## src/rtl/inst_fetch_queue_pkg.sv

```systemverilog
// Shared types for the instruction fetch queue: queue entry layout, slot
// validity encoding and the two-slot decode interface.
package inst_fetch_queue_pkg;

    typedef enum logic {
        INVALID = 1'b0,
        VALID   = 1'b1
    } control_signal_t;

    // IDLE: no fetch response due next cycle; WAIT: one response is due.
    typedef enum logic {
        FQ_IDLE = 1'b0,
        FQ_WAIT = 1'b1
    } fetch_state_t;

    typedef struct packed {
        logic [31:0] pc;
        logic [31:0] instr;
    } fq_entry_t;

    typedef struct packed {
        control_signal_t is_valid;
        logic [31:0]     pc;
        logic [31:0]     instr;
    } inst_slot_t;

    typedef struct packed {
        inst_slot_t a;
        inst_slot_t b;
    } Inst_PC_N;

    localparam logic [31:0] FETCH_STRIDE = 32'd8;
    localparam logic [31:0] WORD_BYTES   = 32'd4;

    function automatic logic [1:0] clamp_pop(input logic [1:0] req);
        return (req == 2'd3) ? 2'd2 : req;
    endfunction

endpackage

```

## src/rtl/inst_fetch_queue_ram.sv

```systemverilog
// DEPTH x 64 entry store for the fetch queue: two write ports (tail, tail+1)
// and two combinational read ports (head, head+1).
module fq_ram
    import inst_fetch_queue_pkg::*;
#(
    parameter int DEPTH = 8,
    localparam int AW   = $clog2(DEPTH)
) (
    input  logic          clk,
    input  logic          i_we,
    input  logic [AW-1:0] i_waddr_a,
    input  logic [AW-1:0] i_waddr_b,
    input  fq_entry_t     i_wdata_a,
    input  fq_entry_t     i_wdata_b,
    input  logic [AW-1:0] i_raddr_a,
    input  logic [AW-1:0] i_raddr_b,
    output fq_entry_t     o_rdata_a,
    output fq_entry_t     o_rdata_b
);

    fq_entry_t w_entries [DEPTH];

    for (genvar gi = 0; gi < DEPTH; gi++) begin : g_entry
        fq_entry_t r_entry;

        // The two write addresses are always distinct, so port order is moot.
        always_ff @(posedge clk) begin
            if (i_we && (i_waddr_a == AW'(gi))) begin
                r_entry <= i_wdata_a;
            end else if (i_we && (i_waddr_b == AW'(gi))) begin
                r_entry <= i_wdata_b;
            end
        end

        assign w_entries[gi] = r_entry;
    end

    assign o_rdata_a = w_entries[i_raddr_a];
    assign o_rdata_b = w_entries[i_raddr_b];

endmodule

```

## src/rtl/inst_fetch_queue.sv

```systemverilog
// Dual-issue fetch front end: PC generation, credit-gated two-word fetch,
// circular queue of {pc, instr} and a two-slot view of its oldest entries.
module inst_fetch_queue
    import inst_fetch_queue_pkg::*;
#(
    parameter int          DEPTH    = 8,
    parameter logic [31:0] RESET_PC = 32'h0000_0000
) (
    input  logic                    clk,
    input  logic                    rst,
    output logic                    imem_req,
    output logic [31:0]             imem_addr,
    input  logic [31:0]             imem_rdata_a,
    input  logic [31:0]             imem_rdata_b,
    input  logic                    flush,
    input  logic [31:0]             flush_pc,
    input  logic [1:0]              pop_cnt,
    output Inst_PC_N                inst_out,
    output logic [$clog2(DEPTH):0]  count,
    output logic                    empty
);

    localparam int AW = $clog2(DEPTH);
    localparam int CW = AW + 1;
    localparam logic [CW-1:0] PUSH_LIMIT = CW'(DEPTH - 2);

    logic [31:0]   r_pc,      w_pc_next;
    logic [31:0]   r_req_pc,  w_req_pc_next;
    fetch_state_t  r_state,   w_state_next;
    logic [AW-1:0] r_head,    w_head_next;
    logic [AW-1:0] r_tail,    w_tail_next;
    logic [CW-1:0] r_count,   w_count_next;

    logic          w_pending;
    logic [CW:0]   w_credit_need;
    logic          w_req;
    logic          w_push;
    logic [1:0]    w_pop_req;
    logic [1:0]    w_pop;
    fq_entry_t     w_wdata_a, w_wdata_b, w_rdata_a, w_rdata_b;

    // Credit counts the response already in flight, so an issued request
    // always finds two free slots even if decode pops nothing meanwhile.
    assign w_pending     = (r_state == FQ_WAIT);
    assign w_credit_need = {1'b0, r_count} + (w_pending ? (CW+1)'(2) : '0);
    assign w_req         = !rst && !flush && (w_credit_need <= {1'b0, PUSH_LIMIT});
    assign w_push        = w_pending && !flush;
    assign w_pop_req     = clamp_pop(pop_cnt);
    assign w_pop         = (r_count < CW'(w_pop_req)) ? r_count[1:0] : w_pop_req;

    always_comb begin
        w_pc_next     = r_pc;
        w_req_pc_next = r_req_pc;
        w_state_next  = r_state;
        w_head_next   = r_head;
        w_tail_next   = r_tail;
        w_count_next  = r_count;
        if (flush) begin
            w_pc_next    = flush_pc;
            w_state_next = FQ_IDLE;
            w_head_next  = '0;
            w_tail_next  = '0;
            w_count_next = '0;
        end else begin
            w_state_next = w_req ? FQ_WAIT : FQ_IDLE;
            if (w_req) begin
                w_pc_next     = r_pc + FETCH_STRIDE;
                w_req_pc_next = r_pc;
            end
            if (w_push) begin
                w_tail_next = r_tail + AW'(2);
            end
            w_head_next  = r_head + AW'(w_pop);
            w_count_next = r_count + (w_push ? CW'(2) : '0) - CW'(w_pop);
        end
    end

    always_ff @(posedge clk or posedge rst) begin
        if (rst) begin
            r_pc     <= RESET_PC;
            r_req_pc <= '0;
            r_state  <= FQ_IDLE;
            r_head   <= '0;
            r_tail   <= '0;
            r_count  <= '0;
        end else begin
            r_pc     <= w_pc_next;
            r_req_pc <= w_req_pc_next;
            r_state  <= w_state_next;
            r_head   <= w_head_next;
            r_tail   <= w_tail_next;
            r_count  <= w_count_next;
        end
    end

    assign w_wdata_a = '{pc: r_req_pc,              instr: imem_rdata_a};
    assign w_wdata_b = '{pc: r_req_pc + WORD_BYTES, instr: imem_rdata_b};

    fq_ram #(.DEPTH(DEPTH)) u_ram (
        .clk       (clk),
        .i_we      (w_push),
        .i_waddr_a (r_tail),
        .i_waddr_b (r_tail + AW'(1)),
        .i_wdata_a (w_wdata_a),
        .i_wdata_b (w_wdata_b),
        .i_raddr_a (r_head),
        .i_raddr_b (r_head + AW'(1)),
        .o_rdata_a (w_rdata_a),
        .o_rdata_b (w_rdata_b)
    );

    always_comb begin
        inst_out            = '0;
        inst_out.a.is_valid = INVALID;
        inst_out.b.is_valid = INVALID;
        if (r_count >= CW'(1)) begin
            inst_out.a.is_valid = VALID;
            inst_out.a.pc       = w_rdata_a.pc;
            inst_out.a.instr    = w_rdata_a.instr;
        end
        if (r_count >= CW'(2)) begin
            inst_out.b.is_valid = VALID;
            inst_out.b.pc       = w_rdata_b.pc;
            inst_out.b.instr    = w_rdata_b.instr;
        end
    end

    assign imem_req  = w_req;
    assign imem_addr = r_pc;
    assign count     = r_count;
    assign empty     = (r_count == '0);

    a_no_overflow: assert property (@(posedge clk) disable iff (rst)
        w_push |-> ((r_count - CW'(w_pop)) <= PUSH_LIMIT));

endmodule

```

## config.mk

```make
export PLATFORM = asap7
export DESIGN_NAME = inst_fetch_queue
export DESIGN_NICKNAME = d
export VERILOG_FILES = /design/src/rtl/inst_fetch_queue_pkg.sv /design/src/rtl/inst_fetch_queue_ram.sv /design/src/rtl/inst_fetch_queue.sv
export SDC_FILE = /design/constraint.sdc
export NUM_CORES = 1
export LEC_CHECK = 0
export BUFFER_PORTS_ARGS = -buffer_cell BUFx4_ASAP7_75t_R
export CELL_PAD_IN_SITES_DETAIL_PLACEMENT = 0
export CELL_PAD_IN_SITES_GLOBAL_PLACEMENT = 1
export CORE_MARGIN = 3
export CORE_UTILIZATION = 48
export CORNER = TC
export DETAILED_ROUTE_END_ITERATION = 10
export GPL_TIMING_DRIVEN = 0
export PLACE_DENSITY_LB_ADDON = 0.1
export SLEW_MARGIN = 15
export SYNTH_ARGS = -nofsm -noshare
export SYNTH_HDL_FRONTEND = slang
export SYNTH_SLANG_ARGS = --single-unit
```

## constraint.sdc

```tcl
# times in ps, capacitances in fF
create_clock -name clk -period 670 [get_ports clk]
set_input_delay 67 -clock clk [delete_from_list [all_inputs] [get_ports clk]]
set_output_delay 67 -clock clk [all_outputs]
set_load 10 [all_outputs]
```

[Word level (Yosys, flattened, before mapping)]
Index checks and enable logic that the tools add are counted.
Word-level totals
  flip-flop bits (word level): 587
  bits of input ports: 101
  output and inout bits: 168
  word-level logic and storage cells: 126
Cells by class
  add/sub/neg operators: 9
  magnitude comparators: 6
  equal/unequal tests: 15
  multiplexer cells: 36
  bitwise logic cells: 3
  reduce and logical (&&, ||, !) cells: 35
Operators with widths (count)
  $mux W64: 20
  $bmux W64 S3: 2
  $mux W65: 2
  $mux W32: 2
  $add A32 B3 Y32 const B: 1
  $add A32 B4 Y32 const B: 1
  $eq A3 B3 Y1 const B: 8
  $reduce_bool A2 Y1: 10
  $logic_and A1 B1 Y1: 19
  $eq A3 B2 Y1 const B: 4
  $mux W3: 3
  $ge A4 B4 Y1 const B: 2
  $mux W2: 4
  $not A3 Y4: 2
  $add A3 B1 Y3 const B: 2
  $eq A3 B1 Y1 const B: 2
  $logic_not A3 Y1: 2
  $add A4 B2 Y5: 1
  $le A5 B3 Y1 const B: 1
  $add A4 B2 Y4: 1
  $ge A4 B1 Y1 const B: 1
  $ge A4 B2 Y1 const B: 1
  $logic_not A4 Y1: 1
  $lt A4 B2 Y1: 1
  9 further kinds: 11

[Depth between registers and ports, before layout]
  depth after elaboration: 6
  gate-level depth with buffers: 10
  gate-level depth less buffers: 10

[By module]
A second synthesis with hierarchy kept.
Unflattened totals
  cell total of the unflattened synthesis: 5242
  area total of the unflattened synthesis: 615.028 µm²
By module, submodules not included
  fq_ram: instances 1, cells an instance 4622, area an instance 536.063 µm², sequential area each 149.299 µm²
  inst_fetch_queue: instances 1, cells an instance 620, area an instance 78.965 µm², sequential area each 28.052 µm²

[Worst setup path before layout]
No wires, ideal clock.
  path type: input port to flip-flop
  from: input rst
  to: register r_pc[5] (netlist: imem_addr[5])
  library setup time: 21.4 ps
  arrival: 526.4 ps
  data required time: 648.6 ps
  slack: 122.2 ps
  stages on the path: 7
  path buffers: 1
  cell sequence: INVx1 AND3x1 NAND2x1 INVx1 BUFx2 AND3x1 AO221x1
On the way
  longest elaborated chain between the ends: 4
Ends and longest elaborated chain
  start, declared: line inst_fetch_queue.sv:10  | input logic rst,
  $logic_not A1 Y1 (no source line)
  $logic_and A1 B1 Y1 (2 in a row): line inst_fetch_queue.sv:46  | assign w_req = !rst && !flush && (w_credit_need <= {1'b0, PUSH_LIMIT});
  via imem_req: line inst_fetch_queue.sv:11  | output logic imem_req,
  $reduce_bool A2 Y1 (no source line)
  end signal, assigned: line inst_fetch_queue.sv:87  | r_pc <= w_pc_next;
  end, declared: line inst_fetch_queue.sv:27  | logic [31:0] r_pc, w_pc_next;
The timed path passes the listed nets, and every way through them passes these cells.
A chain may end at the register's enable or synchronous reset.

==> qor.yml <==
power_frac_seq_pct: 26.9
dieArea_mm2: 0.00136
routed-wl-m4_mm: 3.66
die_width_um: 36.8
wl_m3_mm: 9.03
wl_per_cell_um: 4.52
p_sw_mw: 3.14
top_layer: "M7"
post-place-ws_ps: 167
ys.warnings.count: 1
outcome: "finished clean"
ir_drop_uv: 5300
timing.final.crit_share_pct: 94.1
switching_share_pct: 46.0
tritoncts: "done"
fmax_mhz: 1590
grt-ovfl-total: 0
ios: 269
grt_pass1_wl_mm: 25.8
drive_above_1_share_pct: 38.8
drt-pass1-iter-count: 6
syn-cell-area_um2: 457
clock_latency_ps: 100
final_cells: 4410
critPathArrivalTime_ps: 563
fp.dieH_um: 36.8
hp-class: "in -> reg"
min_period_ps: 630
worstSetupPathType: "reg -> out"
portBuffers: 268
routed_wl_mm: 19.9
hpwlAfterDp_mm: 14.3
worst_slack_ps: 39.8
vias: 41100
critPathLaunchType: "flip-flop"
leakage_nw: 450
finalNetCount: 4205
cts_buffers: 35
maxCapViolations: 0
clock_sinks: 580
clk_pin_slew_worst_paths_ps: 19
synthCells: 3652
p_comb_share_pct: 60.7
cpMaxStageDelayCell: "DFFASRHQNx1"
grt_pass1_vias: 32800
route.detailed.drc: 0
num_rows: 113
cp-end-kind: "output pin"
area_growth_pct: 13.1
fillCellCount: 5427
clock_skew_ps: 11.7
rsz0062_at_grt: "no"
path_common_cell: "BUFx2"
max-slew-margin-rel_pct: 58.2
power_mw: 6.82
yosysUniqueCellTypes: 37
cts_root_buf: "BUFx8"
diodes: 0
max_stage_delay_ps: 70
cp_cell_sequence: "BUFx2 -> OR2x2 -> BUFx2 -> AND2x2 -> OR2x2 -> BUFx2 -> BUFx2 -> NAND2x1 -> OA211x2 -> BUFx4"
place_inst: 4278
cp_max_fo: 10
hold_viol_final: 0
grt_max_degree: 36
initial_core_util_pct: 48.6
worst_pin_slew_ps: 134
ys_seq_elements: 580
clockBufferDepth: 3
cts_hold_buffers: 66
m2_length_mm: 6.13
drt-initial-drc-count: 1081
gp_congestion: 0.673
ys_seq_area_share_pct: 38.5
core-area_um2: 939
tns_ps: 0
setup_viol: 0
cts_setup_buffers: 0
cts-resized-gates: 0
syn_avg_cell_area_um2: 0.125
p_clk_share_pct: 12.4
ant_nets: 0
htreeDepth: 2
track_usage_pct: 16.7
internal_power_mw: 3.68
drv_slew: 0
power.density_mw_per_mm2: 13200
via_per_inst: 9.32
required_ps: 603
-- cells in the mapped netlist, drive strengths merged --
cell / count / area share (%)
OAI21: 43 / 1.1
AO21: 551 / 11
OAI22: 28 / 0.89
AO222: 15 / 0.57
AO22: 5 / 0.14
OA222: 21 / 0.80
DFFASRHQN: 74 / 6.1
AND2: 299 / 5.7
AO32: 6 / 0.15
OA211: 225 / 5.7
AO31: 2 / 0.10
BUF: 338 / 5.5
AO221: 62 / 2.0
MAJ: 1 / 0.029
XOR2: 21 / 0.74
OA22: 15 / 0.48
OR4: 31 / 0.69
OR5: 7 / 0.18
NOR3: 6 / 0.21
DFFHQN: 506 / 32
OA21: 214 / 4.8
OR2: 35 / 0.67
INV: 259 / 2.5
NOR2: 254 / 4.9
TIEHI: 1 / 0.0096
AOI21: 94 / 2.4
AOI211: 9 / 0.34
FA: 2 / 0.089
AND5: 3 / 0.077
AND4: 7 / 0.16
XNOR2: 11 / 0.39
AND3: 80 / 1.5
OR3: 108 / 2.1
NAND2: 319 / 6.1
-- area by class of cell --
cell class	instances	area, um^2	share of cell area [%]
Multi-Input combinational cell	2474	245	47.4
Clock buffer	50	13.8	2.68
Sequential cell	580	176	34.0
Tap cell	283	8.25	1.60
Buffer	338	25.0	4.83
Timing Repair Buffer	340	33.0	6.40
Inverter	259	11.4	2.20
Tie cell	74	3.24	0.627
Clock inverter	12	1.25	0.243
-- per-stage QoR --
step | utilization, % | cell area (um^2) | hold slack [ps]
after floorplan | - | 460 | 49.4
after global placement | 52.8 | 495 | 50.5
after detailed placement | 52.8 | 496 | 50.8
after CTS | 54.9 | 516 | 0.160
after global routing | 55.0 | 516 | 0.482
final | 55.0 | 516 | 2.92
-- sequential cells by signal, indices dropped and copies added (netlist names) --
name and count:
r_tail 2, r_req_pc 32, r_head 3, r_state 1, count 4, u_ram.g_entry.r_entry 506
imem_addr 32
-- layout by cell type (no fill, tap or decap), types with 7 or more instances in the layout --
cell,instances
AND3x1,80
AND4x1,7
XNOR2x2,11
AND2x2,299
BUFx16f,33
AO21x1,551
OR5x1,7
BUFx2,401
BUFx4,268
INVx1,258
AO221x1,62
AOI211x1,9
OA22x2,15
OR2x2,35
BUFx4f,7
OA222x2,21
OA21x2,214
DFFASRHQNx1,74
OAI21x1,43
AOI21x1,94
TIEHIx1,74
OA211x2,225
NOR2x1,254
NAND2x1,319
OAI22x1,28
DFFHQNx1,506
XOR2x2,21
OR4x1,31
AO222x2,15
OR3x1,108
-- per-layer routing --
layer / vias up / global-route usage [%]
M1: 13300 / -
M7: - / 0.0286
M3: 4456 / 32.8
M4: 693 / 8.92
M2: 22600 / 34.8
M6: 6 / 0
M5: 38 / 5.31
-- worst paths after layout --
check | start | endpoint | slack, ps | depth (start not counted)
setup / recovery | r_head[0]$_DFF_PP0_ | inst_out[34] | 40 | 10
hold / removal | imem_rdata_b[31] | u_ram.g_entry[1].r_entry[31]$_DFFE_PP_ | 3 | 2
setup reg to reg | r_head[0]$_DFF_PP0_ | r_head[2]$_DFF_PP0_ | 217 | 9
hold reg to reg | u_ram.g_entry[3].r_entry[60]$_DFFE_PP_ | u_ram.g_entry[3].r_entry[60]$_DFFE_PP_ | 51 | 1
max in group asynchronous | rst | r_req_pc[1]$_DFFE_PP0P_ | 534 | 6
min in group asynchronous | rst | imem_addr[21]$_DFFE_PP0P_ | 20 | 4
-- power by group through the flow --
| stage | clock network, mW | registers, mW | logic, mW |
|---|---|---|---|
| final | 0.849 | 1.83 | 4.14 |
| after global routing | 0.863 | 1.85 | 4.21 |
| after CTS | 0.835 | 1.83 | 4.08 |
| after detailed placement | 0 | 1.86 | 4.07 |
| after global placement | 0 | 1.86 | 4.06 |
| after floorplan | 0 | 1.83 | 3.04 |
-- worst max-delay path, delay by kind of cell, from the launching register on --
| kind | cells | cell delay (ps) |
|---|---|---|
| buffers and inverters | 5 | 219 |
| AND/OR/NAND/NOR | 4 | 116 |
| flip-flops | 1 | 70 |
| AO/OA/AOI/OAI | 1 | 43 |
-- cell families after synthesis --
| family | share of synthesized area, % |
|---|---|
| XOR/XNOR | 1.12 |
| AND/OR/NAND/NOR | 22.3 |
| AO/OA/AOI/OAI | 30.1 |
| flip-flops | 38.5 |
| adder cells (fa/ha/maj) | 0.118 |
| other | 0.00958 |
| buffers and inverters | 7.95 |
Power figures use the tool's default switching activity.
